[config.mk]
export PLATFORM = ihp-sg13g2
export DESIGN_NAME = sobel_frame_writer_flat
export DESIGN_NICKNAME = d
export VERILOG_FILES = /design/src/rtl/sobel_frame_writer_pkg.sv /design/src/rtl/sobel_frame_writer_if.sv /design/src/rtl/sobel_frame_writer_pos.sv /design/src/rtl/sobel_frame_writer.sv /design/src/flat_wrapper.sv
export SDC_FILE = /design/constraint.sdc
export NUM_CORES = 1
export LEC_CHECK = 0
export BUFFER_PORTS_ARGS = -buffer_cell sg13g2_buf_1
export CAP_MARGIN = 0
export CORE_ASPECT_RATIO = 0.8
export CORE_MARGIN = 30
export CORE_UTILIZATION = 55
export CTS_BUF_LIST = sg13g2_buf_8
export CTS_CLUSTER_DIAMETER = 150
export DETAILED_ROUTE_END_ITERATION = 7
export PLACE_DENSITY = 0.8
export SLEW_MARGIN = 20
export SYNTH_ARGS = -nofsm -noshare
export SYNTH_HDL_FRONTEND = slang
export SYNTH_HIERARCHICAL = 1
export SYNTH_SLANG_ARGS = --single-unit
[constraint.sdc]
create_clock -name clk -period 4.3 [get_ports clk]
set_clock_uncertainty 0.2 [all_clocks]
set_input_delay 0.215 -clock clk [delete_from_list [all_inputs] [get_ports clk]]
set_output_delay 0.215 -clock clk [all_outputs]
set_load 0.05 [all_outputs]
[src/rtl/sobel_frame_writer_pkg.sv]
// Shared Sobel path definitions: pixel width,
// default frame geometry and writer FSM states.
package sobel_pkg;

  localparam int BYTE_SIZE = 8;
  localparam int IMAGE_WIDTH_E = 9;
  localparam int IMAGE_HIGHT_E = 9;

  typedef enum logic [1:0] {
    IDLE     = 2'd0,
    WAIT_SOF = 2'd1,
    WRITE    = 2'd2,
    DONE     = 2'd3
  } state_t;

endpackage

[src/rtl/sobel_frame_writer_if.sv]
// Pixel stream with valid/ready handshake plus
// start-of-frame and end-of-line markers.
interface sobel_stream_if
  import sobel_pkg::*;
#(
  parameter int BYTE_SIZE = sobel_pkg::BYTE_SIZE
);

  logic                 valid;
  logic                 ready;
  logic [BYTE_SIZE-1:0] data;
  logic                 sof;
  logic                 eol;

  modport master (
    output valid, data, sof, eol,
    input  ready
  );

  modport slave (
    input  valid, data, sof, eol,
    output ready
  );

endinterface

[src/rtl/sobel_frame_writer_pos.sv]
// Row/column tracker for the frame writer with
// end-of-line resync and frame restart.
module pixel_pos_counter
  import sobel_pkg::*;
#(
  parameter int W_E = sobel_pkg::IMAGE_WIDTH_E,
  parameter int H_E = sobel_pkg::IMAGE_HIGHT_E
) (
  input  logic           clk,
  input  logic           reset,
  input  logic           clear,
  input  logic           restart,
  input  logic           inc,
  input  logic           eol,
  output logic [W_E-1:0] col,
  output logic [H_E-1:0] row,
  output logic           last_col,
  output logic           last_pixel
);

  localparam int WIDTH = 2 ** W_E;
  localparam int HIGHT = 2 ** H_E;

  logic last_row;

  assign last_col   = (col == W_E'(WIDTH - 1));
  assign last_row   = (row == H_E'(HIGHT - 1));
  assign last_pixel = last_row & (last_col | eol);

  // Step position; a line ends by position or by an early eol.
  always_ff @(posedge clk or posedge reset) begin
    if (reset) begin
      col <= '0;
      row <= '0;
    end else if (clear) begin
      col <= '0;
      row <= '0;
    end else if (restart) begin
      col <= W_E'(1);
      row <= '0;
    end else if (inc) begin
      if (last_col | eol) begin
        col <= '0;
        if (!last_row)
          row <= row + H_E'(1);
      end else begin
        col <= col + W_E'(1);
      end
    end
  end

endmodule

[src/rtl/sobel_frame_writer.sv]
// Sobel output sink: writes the framed pixel stream
// into the frame buffer and flags framing errors.
module sobel_frame_writer
  import sobel_pkg::*;
#(
  parameter int IMAGE_WIDTH_E = sobel_pkg::IMAGE_WIDTH_E,
  parameter int IMAGE_HIGHT_E = sobel_pkg::IMAGE_HIGHT_E,
  parameter int BYTE_SIZE     = sobel_pkg::BYTE_SIZE
) (
  input  logic        clk,
  input  logic        reset,
  input  logic        start,
  sobel_stream_if.slave s,
  output logic        mem_we,
  output logic [IMAGE_WIDTH_E+IMAGE_HIGHT_E-1:0] mem_addr,
  output logic [BYTE_SIZE-1:0] mem_wdata,
  output logic        busy,
  output logic        frame_done,
  output logic        err_sync
);

  localparam int AW = IMAGE_WIDTH_E + IMAGE_HIGHT_E;

  state_t state_q, state_d;

  logic                     ready;
  logic                     xfer;
  logic                     clear, restart, inc, wr;
  logic                     err_set, err_clr;
  logic [IMAGE_WIDTH_E-1:0] col;
  logic [IMAGE_HIGHT_E-1:0] row;
  logic                     last_col, last_pixel;

  assign ready      = (state_q == WAIT_SOF) |
                      (state_q == WRITE);
  assign s.ready    = ready;
  assign busy       = ready;
  assign frame_done = (state_q == DONE);
  assign xfer       = s.valid & ready;

  pixel_pos_counter #(
    .W_E (IMAGE_WIDTH_E),
    .H_E (IMAGE_HIGHT_E)
  ) u_pos (
    .clk        (clk),
    .reset      (reset),
    .clear      (clear),
    .restart    (restart),
    .inc        (inc),
    .eol        (s.eol),
    .col        (col),
    .row        (row),
    .last_col   (last_col),
    .last_pixel (last_pixel)
  );

  // State register.
  always_ff @(posedge clk or posedge reset) begin
    if (reset) state_q <= IDLE;
    else       state_q <= state_d;
  end

  // Next state, counter controls and error set/clear.
  always_comb begin
    state_d = state_q;
    clear   = 1'b0;
    restart = 1'b0;
    inc     = 1'b0;
    wr      = 1'b0;
    err_set = 1'b0;
    err_clr = 1'b0;
    unique case (state_q)
      IDLE: begin
        if (start) begin
          state_d = WAIT_SOF;
          clear   = 1'b1;
          err_clr = 1'b1;
        end
      end
      WAIT_SOF: begin
        if (xfer && s.sof) begin
          state_d = WRITE;
          restart = 1'b1;
          wr      = 1'b1;
        end
      end
      WRITE: begin
        if (xfer) begin
          wr = 1'b1;
          if (s.sof) begin
            restart = 1'b1;
            err_set = 1'b1;
          end else begin
            inc = 1'b1;
            if (s.eol != last_col)
              err_set = 1'b1;
            if (last_pixel)
              state_d = DONE;
          end
        end
      end
      DONE: state_d = IDLE;
      default: state_d = IDLE;
    endcase
  end

  // Register the write one cycle after its transfer.
  always_ff @(posedge clk or posedge reset) begin
    if (reset) begin
      mem_we    <= 1'b0;
      mem_addr  <= '0;
      mem_wdata <= '0;
    end else begin
      mem_we <= wr;
      if (wr) begin
        mem_addr  <= restart ? AW'(0) : {row, col};
        mem_wdata <= s.data;
      end
    end
  end

  // Sticky framing error, cleared when a frame is armed.
  always_ff @(posedge clk or posedge reset) begin
    if (reset)        err_sync <= 1'b0;
    else if (err_clr) err_sync <= 1'b0;
    else if (err_set) err_sync <= 1'b1;
  end

endmodule

[src/flat_wrapper.sv]
// flat-port wrapper written by rule: the top's interface ports become plain ports
module sobel_frame_writer_flat import sobel_pkg::*;
#(
  parameter int IMAGE_WIDTH_E = sobel_pkg::IMAGE_WIDTH_E,
  parameter int IMAGE_HIGHT_E = sobel_pkg::IMAGE_HIGHT_E,
  parameter int BYTE_SIZE     = sobel_pkg::BYTE_SIZE
)
  (clk, reset, start, mem_we, mem_addr, mem_wdata, busy, frame_done, err_sync, s_valid, s_data, s_sof, s_eol, s_ready);
  sobel_stream_if #(.BYTE_SIZE(BYTE_SIZE)) s_i ();
  input  logic clk;
  input  logic reset;
  input  logic start;
  output logic mem_we;
  output logic [IMAGE_WIDTH_E+IMAGE_HIGHT_E-1:0] mem_addr;
  output logic [BYTE_SIZE-1:0] mem_wdata;
  output logic busy;
  output logic frame_done;
  output logic err_sync;
  input wire logic [$bits(s_i.valid)-1:0] s_valid;
  input wire logic [$bits(s_i.data)-1:0] s_data;
  input wire logic [$bits(s_i.sof)-1:0] s_sof;
  input wire logic [$bits(s_i.eol)-1:0] s_eol;
  output wire logic [$bits(s_i.ready)-1:0] s_ready;
  assign s_i.valid = s_valid;
  assign s_i.data = s_data;
  assign s_i.sof = s_sof;
  assign s_i.eol = s_eol;
  assign s_ready = s_i.ready;
  sobel_frame_writer #(.IMAGE_WIDTH_E(IMAGE_WIDTH_E), .IMAGE_HIGHT_E(IMAGE_HIGHT_E), .BYTE_SIZE(BYTE_SIZE)) u_core (.clk(clk), .reset(reset), .start(start), .s(s_i), .mem_we(mem_we), .mem_addr(mem_addr), .mem_wdata(mem_wdata), .busy(busy), .frame_done(frame_done), .err_sync(err_sync));
endmodule
Word-level counts from Yosys, hierarchy flattened. Index checks and enable logic that the tools add are counted.

Flip-flop bits (word level): 48. Input port bits: 14. Output and inout bits: 31.

Add/sub/neg operators: 2. Eq/ne operators: 12. Muxes and demuxes: 33. Bitwise gates (word level): 4. Reductions and logical operators: 7.

Operators by type and width (number): two-way mux 9 bit (9); adder 9 x 1 -> 9 bit, second input constant (2); == test 9 bit, second input constant (2); two-way mux 18 bit (1); two-way mux 1 bit (15); two-way mux 2 bit (5); one-hot mux 2 bit (4 select lines) (1); inequality test 2 bit, second input constant (3); nonzero test 3 bit (2); AND reduction 5 bit (1); == test 2 bit, second input constant (2); inequality test 2 x 1 -> 1 bit, second input constant (2); one-hot mux 1 bit (2 select lines) (2); inequality test 3 x 1 -> 1 bit, second input constant (1); AND reduction 3 bit (1); AND 1 bit (2); == test 2 x 1 -> 1 bit, second input constant (1); zero test 2 bit (1); bitwise OR 1 bit (2); nonzero test 2 bit (1); logical AND 1 bit (1); inequality test 1 bit (1).

Depth between registers and ports, before layout. Gate-level depths: netlist (run 1).

Depth after elaboration: 8. Mapped depth: 9.

Cells and area by module. The synthesis (run 1) kept the hierarchy.

By module, submodules not included: sobel_frame_writer (instances 1, cells an instance 168, area an instance 2825.0 um^2); pixel_pos_counter (instances 1, cells an instance 108, area an instance 1727.3 um^2).

Least setup slack after synthesis (run 1). Ideal clock, no wire load.

Path type: input-to-reg. From: input s_valid. To: register u_core.u_pos.row[5]. Library setup time: 0.126 ns. Arrival: 1.194 ns. Slack: 2.780 ns. Cell stages on the path: 9. Cells stage by stage: buf_2 -> nand3b_1 -> buf_2 -> nor2_2 -> nand4_1 -> a21o_1 -> buf_4 -> or3_1 -> a21oi_1.

Elaborated cells between the ends (all ways): 13. Those cells by class: eq/ne: 1; mux: 7; bitwise: 1; reduce/logical: 4.

RTL lines: from (decl) (line flat_wrapper.sv:19) `input wire logic [$bits(s_i.valid)-1:0] s_valid;`; AND 1 bit (line sobel_frame_writer.sv:39) `assign xfer = s.valid & ready;`; two-way mux 1 bit (line sobel_frame_writer.sv:88) `if (xfer) begin`; two-way mux 1 bit (line sobel_frame_writer.sv:72) `unique case (state_q)`; via u_core.inc (line sobel_frame_writer.sv:28) `logic clear, restart, inc, wr;`; nonzero test 3 bit (no source line); AND reduction 3 bit (no source line); to (signal assigned) (line sobel_frame_writer_pos.sv:45) `row <= row + H_E'(1);`; to (decl) (line sobel_frame_writer_pos.sv:16) `output logic [H_E-1:0] row,`.

The timed path passes the listed nets, and every way through them passes these cells. A chain may end at the register's enable or synchronous reset.

Worst setup path in the final report (run 1).
From: register u_core.state_q[1]. To: register u_core.u_pos.row[4].

Elaborated cells between the ends (all ways): 18. Those cells by class: eq/ne: 3; mux: 8; bitwise: 2; reduce/logical: 5.

RTL lines: from (decl) (line sobel_frame_writer.sv:24) `state_t state_q, state_d;`; from (signal assigned) (line sobel_frame_writer.sv:60) `else state_q <= state_d;`; == test 2 x 1 -> 1 bit or == test 2 bit (tied branches) (line sobel_frame_writer.sv:34, sobel_frame_writer.sv:35, sobel_frame_writer.sv:72); bitwise OR 1 bit (line sobel_frame_writer.sv:34) `assign ready = (state_q == WAIT_SOF) |`; AND 1 bit (line sobel_frame_writer.sv:39); two-way mux 1 bit (line sobel_frame_writer.sv:88); two-way mux 1 bit (*) (line sobel_frame_writer.sv:72); via u_core.inc (line sobel_frame_writer.sv:28); nonzero test 3 bit (no source line) (*); AND reduction 3 bit (no source line) (*).

The timed path passes the listed nets; every way through them passes the cells marked *.

==> results_dict.tcl, run 1 <==
set metrics [dict create \
    grtUsageTotal 0.05240 \
    die_x_um 161.7 \
    detail_route.vias_per_cell 6.287 \
    reg2reg_depth 6 \
    yosysWarnings 5 \
    hp-start "s_data[7]" \
    worstPathArrival_ps 1580 \
    r2r-start "u_core/state_q[1]$_DFFE_PP0P_" \
    finalInstanceArea_mm2 0.005073 \
    grt_pass1_vias 2177 \
    yosys_most_used_dff "dfrbpq_1" \
    status "finished clean" \
    maxClockFrequency_mhz 574.8 \
    tap_cells 0 \
    design.core.area_mm2 0.008040 \
    slew_viol_final 0 \
    cts_tree "built" \
    seq_area_frac_synth 0.5165 \
    grt_max_degree 9 \
    start_util 0.5662 \
    h-tree-depth 3 \
    wl_metal2_mm 4.490 \
    vias 2100 \
    layout-area-overhead-vs-synth_pct 11.44 \
    cts_setup_buffers 0 \
    top_layer_used "Metal4" \
    avgSynthCellArea_um2 16.49 \
    drt_pass1_iterations 4 \
    n_fill_cell 439 \
    drt_wl_total_mm 8.538 \
    grt.overflow.total 0 \
    pin_count 45 \
    hp-class "in2reg" \
    wl_metal4_um 137 \
    p_leak_nw 205.0 \
    grt_pass1_wl_mm 13.53 \
    period_share 0.4046 \
    ys_ff_latch 48 \
    cts-buffers-inserted 9 \
    ff2ff_setup_slack_ps 2560 \
    fin_crit_ps 1740 \
    rsz0062_at_grt "no" \
    start_kind "flip-flop" \
    critPathCaptureType "flip-flop" \
    antenna_found_initial 0 \
    critical_path_peak_fanout 8 \
    yosys.area.top_type "dfrbpq_1" \
    route.metal3.wl_mm 3.910 \
    tightestPinTransition_ps 322.5 \
    peakVddDrop_mv 1.674 \
    dieHeight_um 141.4 \
    fin_cells 334 \
    cpMaxStageDelayCell "dfrbpq_1" \
    critPathTopFamily "simple AND/OR/NAND/NOR gates" \
    port_buffers 44 \
    synthTopCellsByArea "dfrbpq_1 52%, a21o_1 5.9%, nor3_1 5.6%, a21oi_1 3.4%, and4_1 3.2%" \
    holdPathStages 2 \
    drive_gt1_frac 0.03293 \
    syn_inst 276 \
    dp.cells 325 \
    cp_cell_sequence "nand3b_1 > nor2_2 > nand4_1 > a21o_1 > or3_1 > a21oi_1" \
    crit_buf_inv 0 \
    critPathMaxStageDelay_ps 260 \
    rr_endpoint "u_core/u_pos/row[4]$_DFFE_PP0P_" \
    max-slew-margin-rel 0.8714 \
    clock-root-buffer "buf_8" \
    synth_fp_nets 290 \
    min_to "u_core/mem_wdata[7]$_DFFE_PP0P_" \
    clk_pin_slew_ps 30 \
    avgRoutedWirePerCell_um 25.56 \
    worstSetupPathType "reg2reg" \
    drtAntennaViolNets 0 \
    finalHoldViolCount 0 \
    max_cap_violations 0 \
    synth_cell_type_count 29 \
    drv_fanout 0 \
    cts_max_path_buffers 2 \
    cts_resized 0 \
    setup-violations-final 0 \
    hold_buffers 0 \
    routabilityCongestion 0.5031 \
    netlist_area_mm2 0.004552 \
    clock-sinks 48 \
    place_area_mm2 0.004861 \
    nets 350 \
    rows 21 \
    yosysTopAreaCellShare 0.5165 \
    fin_setup_tns_ps 0 \
    worst_ep_required_time_ps 4140 \
    dpl.hpwl_mm 6.833 \
    p_per_area_mw_per_mm2 258.1 \
    n_antenna_cell 0 \
    clk_latency_ps 170 \
    drtIter0Drc 133 \
    drc 0 \
    dieArea_mm2 0.02286 \
]
## logic make-up (layout without fill, tap and decap cells)
| group | after synthesis | in the layout | share of synthesized area |
|---|---|---|---|
| buffers and inverters | 41 | 99 | 0.06616 |
| AO/OA/AOI/OAI | 60 | 60 | 0.1455 |
| XOR/XNOR | 8 | 8 | 0.02551 |
| AND/OR/NAND/NOR | 118 | 118 | 0.2423 |
| multiplexers | 1 | 1 | 0.003986 |
| flip-flops | 48 | 48 | 0.5165 |
## area by class of cell
cell class                 count  area, um2  share of cell area
clock buffer                   9      212.3             0.04185
inverter                      24      130.6             0.02575
multi-input combinational    187       1900              0.3745
sequential                    48       2351              0.4635
timing repair buffer          66      479.0             0.09442
## power by group
| group | internal, W | total [W] | switching (W) |
|---|---|---|---|
| combinational | 0.0000962 | 0.000322 | 0.000226 |
| clock | 0.000154 | 0.000261 | 0.000107 |
| sequential | 0.000689 | 0.000726 | 0.0000373 |
| total | 0.000939 | 0.00131 | 0.000370 |
## layer usage
layer,up-vias,track usage
Metal5,-,0
Metal4,0,0
Metal3,39,0.08675
Metal2,952,0.1276
Metal1,1109,-
## worst max-delay path by stage
| stage | startpoint | endpoint | slack, ps | depth (start not counted) |
|---|---|---|---|---|
| final | u_core/state_q[1]$_DFFE_PP0P_ | u_core/u_pos/row[4]$_DFFE_PP0P_ | 2560 | 6 |
| after global routing | u_core/state_q[0]$_DFFE_PP0P_ | u_core/u_pos/col[4]$_DFFE_PP0P_ | 2440 | 9 |
| after CTS | u_core/state_q[1]$_DFFE_PP0P_ | u_core/u_pos/row[4]$_DFFE_PP0P_ | 2590 | 6 |
| after detailed placement | u_core/state_q[1]$_DFFE_PP0P_ | u_core/u_pos/row[4]$_DFFE_PP0P_ | 2600 | 6 |
| after global placement | u_core/state_q[1]$_DFFE_PP0P_ | u_core/mem_wdata[7]$_DFFE_PP0P_ | 2670 | 5 |
| after floorplan | s_valid | u_core/u_pos/row[5]$_DFFE_PP0P_ | 2780 | 9 |
## flip-flops by register name, indices dropped and copies added (netlist names)
register          flops
u_core/err_sync       1
u_core/mem_we         1
u_core/mem_addr      18
u_core/u_pos/col      9
u_core/state_q        2
u_core/u_pos/row      9
u_core/mem_wdata      8
## cell usage in the layout (no fill, tap or decap), types with 13 or more instances in the layout
master and count:
and2_1 14, buf_1 66, nor3_1 28, nor2_1 18, o21ai_1 13, inv_1 24
nand2_1 14, a21oi_1 17, dfrbpq_1 48, a21o_1 21
## stage by stage
stage	util	hold WS [ps]	setup WS, ps	total power (W)
final	0.6310	29.44	2560	0.001309
after global routing	0.6310	22.73	2440	0.001364
after CTS	0.6310	20.19	2591	0.001317
after detailed placement	0.6046	101.2	2599	0.001057
after global placement	0.6046	97.71	2674	0.001049
after floorplan	-	84.56	2780	0.0009863
## cell usage after synthesis (3+ instances only)
library cell  instances
a21o_1               21
and2_1               14
nor2_1               18
nand3_1               7
buf_4                 3
o21ai_1              13
inv_1                24
and4_1               10
nor2b_1               9
nand2_1              14
dfrbpq_1             48
nand2b_1              5
xor2_1                5
buf_1                 8
buf_2                 5
xnor2_1               3
or3_1                 3
nor3_1               28
a221oi_1              7
and3_1                3
a21oi_1              17
nand4_1               3
Note: power is estimated with default switching activity, not from simulation.
==> run 2, diff against run 1 <==
- ABC_AREA: not set -> 1
- CORE_UTILIZATION: 55 -> 52
- PLACE_DENSITY: 0.8 -> 0.79
- clock period: 4.3 -> 1.6 ns (I/O delays scaled with it)
==> run 2 against run 1 <==
  * Synthesized cell count increased by 4.3%
  * Non-clock buffer count increased by 12
  * Largest power group unchanged
  * Count of clock-buffer cells in the layout unchanged
  * Highest routed layer unchanged
==> results_dict.tcl, run 2 <==
set metrics [dict create \
    status "finished clean" \
    yosys.area.top_type "dfrbpq_1" \
    grtUsageTotal 0.04994 \
    holdWs_ps 19.59 \
    drt_wl_total_mm 8.479 \
    yosysTopAreaCellShare 0.5318 \
    synth_cell_type_count 23 \
    antenna_found_initial 0 \
    port_buffers 44 \
    wl_metal2_mm 4.191 \
    peakVddDrop_mv 4.719 \
    syn_inst 288 \
    detail_route.vias_per_cell 5.732 \
    synthTopCellsByArea "dfrbpq_1 53%, nand2_1 7.4%, o21ai_1 6.6%, inv_1 5.7%, nand4_1 4.9%" \
    clock-root-buffer "buf_8" \
    worstSetupPathType "reg2reg" \
    worstPathArrival_ps 1380 \
    yosys_most_used_dff "dfrbpq_1" \
    p_per_area_mw_per_mm2 793.5 \
    cp_cell_sequence "inv_4 > nor2_2 > nor2_1 > nor2_1 > nor2_2 > inv_4 > nor2_2 > inv_1 > nand3_1 > nor2b_1 > xnor2_1 > nor2_1" \
    power_w 0.004097 \
    drv_fanout 0 \
    fin_setup_tns_ps 0 \
    max_cap_violations 0 \
    regMostFlops "u_core/mem_addr" \
    dpl.hpwl_mm 6.583 \
    largest_reg_flops 18 \
    netlist_area_mm2 0.004422 \
    drc 0 \
    hp-class "in2reg" \
    avgSynthCellArea_um2 15.35 \
    n_antenna_cell 0 \
    top_usage_layer "Metal2" \
    worst_ep_required_time_ps 1450 \
    cts_max_path_buffers 2 \
    max-slew-margin-rel 0.9031 \
    grt_pass1_vias 2099 \
    yosysWarnings 5 \
    route.metal3.wl_mm 4.078 \
    avgRoutedWirePerCell_um 23.23 \
    clock-sinks 48 \
    design.core.area_mm2 0.008154 \
    clk_pin_slew_ps 30 \
    slew_viol_final 0 \
    grt.overflow.total 0 \
    routabilityCongestion 0.5268 \
    ys_ff_latch 48 \
    drtIter0Drc 162 \
    final_common_cell "buf_1" \
    dieArea_mm2 0.02324 \
    cts-buffers-inserted 9 \
    rsz0062_at_grt "no" \
    maxClockFrequency_mhz 652.2 \
    layout-area-overhead-vs-synth_pct 16.78 \
    rows 21 \
    grt_use_metal2 0.1184 \
    drtAntennaViolNets 0 \
    fin_crit_ps 1533 \
    reg_top3 "u_core/mem_addr: 18 flops, u_core/u_pos/col: 9 flops, u_core/u_pos/row: 9 flops" \
    p_leak_nw 214.3 \
    h-tree-depth 3 \
    pin_count 45 \
    start_kind "flip-flop" \
    synth_most_common_cell "dfrbpq_1" \
    die_x_um 163.1 \
    critPathCaptureType "flip-flop" \
    synth_common_cells "48 x dfrbpq_1, 46 x inv_1, 45 x nand2_1, 32 x o21ai_1, 20 x nand4_1" \
    metal3_usage 0.08502 \
    utilization 0.6333 \
    tightestPinTransition_ps 243.0 \
    gr-usage-metal4 0 \
    cts_tree "built" \
    tap_cells 0 \
    dieHeight_um 142.5 \
    grt_max_degree 9 \
    nets 381 \
    cpMaxStageDelayCell "dfrbpq_1" \
    clk_latency_ps 170 \
    wl_metal4_um 209 \
    vias 2092 \
    drt_pass1_iterations 4 \
    finalHoldViolCount 0 \
    critical_path_peak_fanout 8 \
    synth_fp_nets 302 \
    period_share 0.9583 \
    drive_gt1_frac 0.1123 \
    final_cell_mix "65 x buf_1, 47 x dfrbpq_1, 46 x inv_1" \
    critPathMaxStageDelay_ps 240 \
    grt_pass1_wl_mm 13.16 \
    start_util 0.5423 \
    setup-violations-final 0 \
    seq_area_frac_synth 0.5318 \
]
[run 2: changes by cell type in the layout (fill, tap and decap cells not counted), moves of 5 or more]
cell,change
inv_1,+22
o21ai_1,+19
nand2_1,+31
a21o_1,-21
and4_1,-10
nand4_1,+17
nand3_1,+5
nand2_2,+13
dlygate4sd3_1,+9
a221oi_1,-7
a21oi_1,-9
and2_1,-14
nor2_2,+6
nor3_1,-21
[run 2: where the power goes]
group | internal [W] | total, W | switching, W
logic | 0.000330 | 0.00122 | 0.000889
clock network | 0.000413 | 0.000686 | 0.000273
registers | 0.00204 | 0.00219 | 0.000148
total | 0.00279 | 0.00410 | 0.00131
[run 2: kinds of logic after synthesis]
| kind of cell | Yosys count | share of synthesized area |
|---|---|---|
| AO/OA/AOI/OAI | 40 | 0.08207 |
| XOR/XNOR | 3 | 0.009848 |
| buffers and inverters | 61 | 0.1001 |
| flip-flops | 48 | 0.5318 |
| AND/OR/NAND/NOR | 136 | 0.2762 |
[run 2: worst paths after layout]
check                                                      from                              end  slack [ps]  cells after the start
min in group asynchronous                                 reset  u_core/u_pos/row[7]$_DFFE_PP0P_          40                      2
worst max-delay path              u_core/state_q[1]$_DFFE_PP0P_  u_core/u_pos/col[3]$_DFFE_PP0P_          70                     12
max in group asynchronous                                 reset  u_core/mem_addr[10]$_DFFE_PP0P_         790                      4
worst min-delay path                                      s_sof  u_core/u_pos/col[8]$_DFFE_PP0P_          20                      4
worst min register to register  u_core/mem_addr[16]$_DFFE_PP0P_  u_core/mem_addr[16]$_DFFE_PP0P_         100                      2
worst max register to register    u_core/state_q[1]$_DFFE_PP0P_  u_core/u_pos/col[3]$_DFFE_PP0P_          70                     12
[run 2: critical path, delay by kind of cell, from the launching register on]
family | cells | cell delay [ps]
AND/OR/NAND/NOR | 8 | 700
flip-flops | 1 | 240
buffers and inverters | 3 | 180
XOR/XNOR | 1 | 110
[run 2: through the flow]
step | setup WS [ps] | cell area, um2 | instances
floorplan | 45.97 | 4424 | 288
global placement | 152.2 | 4803 | 347
detailed placement | 98.11 | 4803 | 347
CTS | 89.08 | 5162 | 365
global route | 4.245 | 5164 | 365
finish | 66.75 | 5164 | 365
[run 2: metal layers]
layer	vias up	part of all wire
Metal1	1122	-
Metal2	934	0.49
Metal3	36	0.48
Metal4	0	0.025
Metal5	-	0
[run 2: area by class of cell]
cell class / count / area, um2
Clock buffer: 9 / 212.3
Fill cell: 415 / 2990
Timing Repair Buffer: 78 / 669.5
Inverter: 51 / 301.2
Multi-Input combinational cell: 179 / 1628
Sequential cell: 48 / 2353
[run 2: what timing repair did]
item,4_1_cts,5_1_grt
gates resized for setup,0,1
setup buffers,0,0
endpoints found under the setup margin,0,2
hold buffers,9,0
endpoints found under the hold margin,9,0
==> run 3, diff against run 2 <==
- CORE_UTILIZATION: 52 -> 55
- GPL_TIMING_DRIVEN: not set -> 0
- PLACE_DENSITY: 0.79 -> 0.8
- clock period: 1.6 -> 2 ns (I/O delays scaled with it)
==> run 3 against run 2 <==
  * Non-clock buffer count up 7
  * Sequential power down 20%
  * Count of clock-buffer cells in the layout unchanged
  * Final area up 1.9%
  * Critical endpoint is now u_core/u_pos/row[1]$_DFFE_PP0P_
  * Die area down 3.3%
  * Register-to-register slack better by 90 ps
  * Clock power down 18%
  * Fmax down 17%
==> results_dict.tcl, run 3 (same netlist as run 2, synthesis figures left out) <==
set metrics [dict create \
    p_leak_nw 198.8 \
    period_share 0.9200 \
    peakVddDrop_mv 6.223 \
    avgRoutedWirePerCell_um 24.53 \
    worst_ep_required_time_ps 1850 \
    dieHeight_um 140.2 \
    fin_crit_ps 1840 \
    grt.overflow.total 0 \
    port_buffers 44 \
    drive_gt1_frac 0.1183 \
    n_antenna_cell 0 \
    regMostFlops "u_core/mem_addr" \
    worstSetupPathType "reg2reg" \
    rr_endpoint "u_core/u_pos/row[1]$_DFFE_PP0P_" \
    fin_setup_tns_ps 0 \
    hp-class "in2async" \
    tightestPinTransition_ps 247.5 \
    reg2reg_depth 13 \
    slew_viol_final 0 \
    cts-buffers-inserted 9 \
    grt_use_metal2 0.1424 \
    metal3_usage 0.08605 \
    dpl.hpwl_mm 6.986 \
    critPathCaptureType "flip-flop" \
    clk_latency_ps 170 \
    tap_cells 0 \
    cts_max_path_buffers 2 \
    status "finished clean" \
    drtIter0Drc 207 \
    start_util 0.5579 \
    maxClockFrequency_mhz 543.5 \
    gr-usage-metal4 0 \
    drt_wl_total_mm 9.125 \
    vias 2226 \
    grt_max_degree 9 \
    holdWs_ps 1.278 \
    largest_reg_flops 18 \
    drc 0 \
    grt_pass1_wl_mm 13.90 \
    clock-root-buffer "buf_8" \
    nets 388 \
    top_usage_layer "Metal2" \
    drt_pass1_iterations 4 \
    fin_cells 372 \
    grt_pass1_vias 2153 \
    critical_path_peak_fanout 8 \
    clock-sinks 48 \
    max-slew-margin-rel 0.9013 \
    setup-violations-final 0 \
    finalHoldViolCount 0 \
    grtUsageTotal 0.05544 \
    r2r-start "u_core/state_q[0]$_DFFE_PP0P_" \
    worstPathArrival_ps 1690 \
    drv_fanout 0 \
    antenna_found_initial 0 \
    final_cell_mix "69 x buf_1, 47 x dfrbpq_1, 46 x inv_1" \
    max_cap_violations 0 \
    ff2ff_setup_slack_ps 160 \
    clk_pin_slew_ps 30 \
    final_common_cell "buf_1" \
    routabilityCongestion 0.5311 \
    dieArea_mm2 0.02247 \
    dp.cells 349 \
    n_fill_cell 384 \
    pin_count 45 \
    layout-area-overhead-vs-synth_pct 19.04 \
    drtAntennaViolNets 0 \
    rows 21 \
    die_x_um 160.2 \
    cts_tree "built" \
    design.core.area_mm2 0.007925 \
    detail_route.vias_per_cell 5.984 \
    h-tree-depth 3 \
    p_per_area_mw_per_mm2 636.3 \
    reg_top3 "u_core/mem_addr: 18 flops, u_core/u_pos/col: 9 flops, u_core/u_pos/row: 9 flops" \
    start_kind "flip-flop" \
]
==> run 3: changes by cell type in the layout (fill, tap and decap cells not counted) <==
| cell | before | now |
|---|---|---|
| buf_1 | 65 | 69 |
| buf_8 | 10 | 13 |
==> run 3: power by group <==
part           switching, W  internal [W]  total [W]
registers          0.000127       0.00163    0.00176
logic              0.000724      0.000303    0.00103
clock network      0.000229      0.000330   0.000560
total               0.00108       0.00227    0.00335
==> run 3: worst max-delay path by stage <==
| stage | slack (ps) | endpoint | from | cells after the start |
|---|---|---|---|---|
| after floorplan | 400 | u_core/u_pos/col[3]$_DFFE_PP0P_ | u_core/state_q[1]$_DFFE_PP0P_ | 13 |
| after global placement | 190 | u_core/u_pos/col[3]$_DFFE_PP0P_ | u_core/state_q[1]$_DFFE_PP0P_ | 13 |
| after detailed placement | 8 | u_core/u_pos/row[8]$_DFFE_PP0P_ | u_core/state_q[0]$_DFFE_PP0P_ | 13 |
| after CTS | 10 | u_core/u_pos/row[7]$_DFFE_PP0P_ | u_core/state_q[0]$_DFFE_PP0P_ | 13 |
| after global routing | -40 | u_core/u_pos/row[8]$_DFFE_PP0P_ | u_core/state_q[0]$_DFFE_PP0P_ | 13 |
| final | 160 | u_core/u_pos/row[1]$_DFFE_PP0P_ | u_core/state_q[0]$_DFFE_PP0P_ | 13 |
==> run 3: what timing repair did <==
item                       in CTS  in global routing
setup buffers                   0                  5
pin swaps                       1                  2
hold endpoints to repair        9                  0
gates resized for setup         0                  2
setup endpoints to repair       4                 15
hold buffers                    9                  0
==> run 3: cell type report <==
| type | count | area [um2] | area share |
|---|---|---|---|
| inverters | 51 | 301.2 | 0.05722 |
| flip-flops and latches | 48 | 2353 | 0.4471 |
| repair buffers | 75 | 627.8 | 0.1193 |
| plain buffers | 10 | 141.5 | 0.02689 |
| multi-input cells | 179 | 1628 | 0.3092 |
| clock buffers | 9 | 212.3 | 0.04033 |
==> run 3: stage by stage <==
stage          power, W  instance area [um2]  utilization  worst slack [ps]
3_3_place_gp   0.002712                 4741       0.5982             194.4
4_1_cts        0.003341                 5224       0.6591             11.74
3_5_place_dp   0.002767                 4864       0.6138             8.261
2_1_floorplan  0.002485                 4422            -             396.6
5_1_grt        0.003505                 5264       0.6641            -37.97
6_report       0.003349                 5264       0.6641             160.0
==> run 3: worst max-delay path, stage by stage (launching register included) <==
cell,delay [ps]
dfrbpq_1,240
nor2_2,80
buf_1,110
buf_2,140
nor2_1,100
nor2_1,70
nor2_2,110
inv_4,80
nor3_2,180
inv_4,80
nand2_2,50
buf_1,160
nand2_1,80
nand2_1,50
==> run 3: metal layers <==
layer   wire length [um]  vias up
Metal1                 -     1135
Metal2              4703     1023
Metal3              4073       66
Metal4               336        2
Metal5                12        -
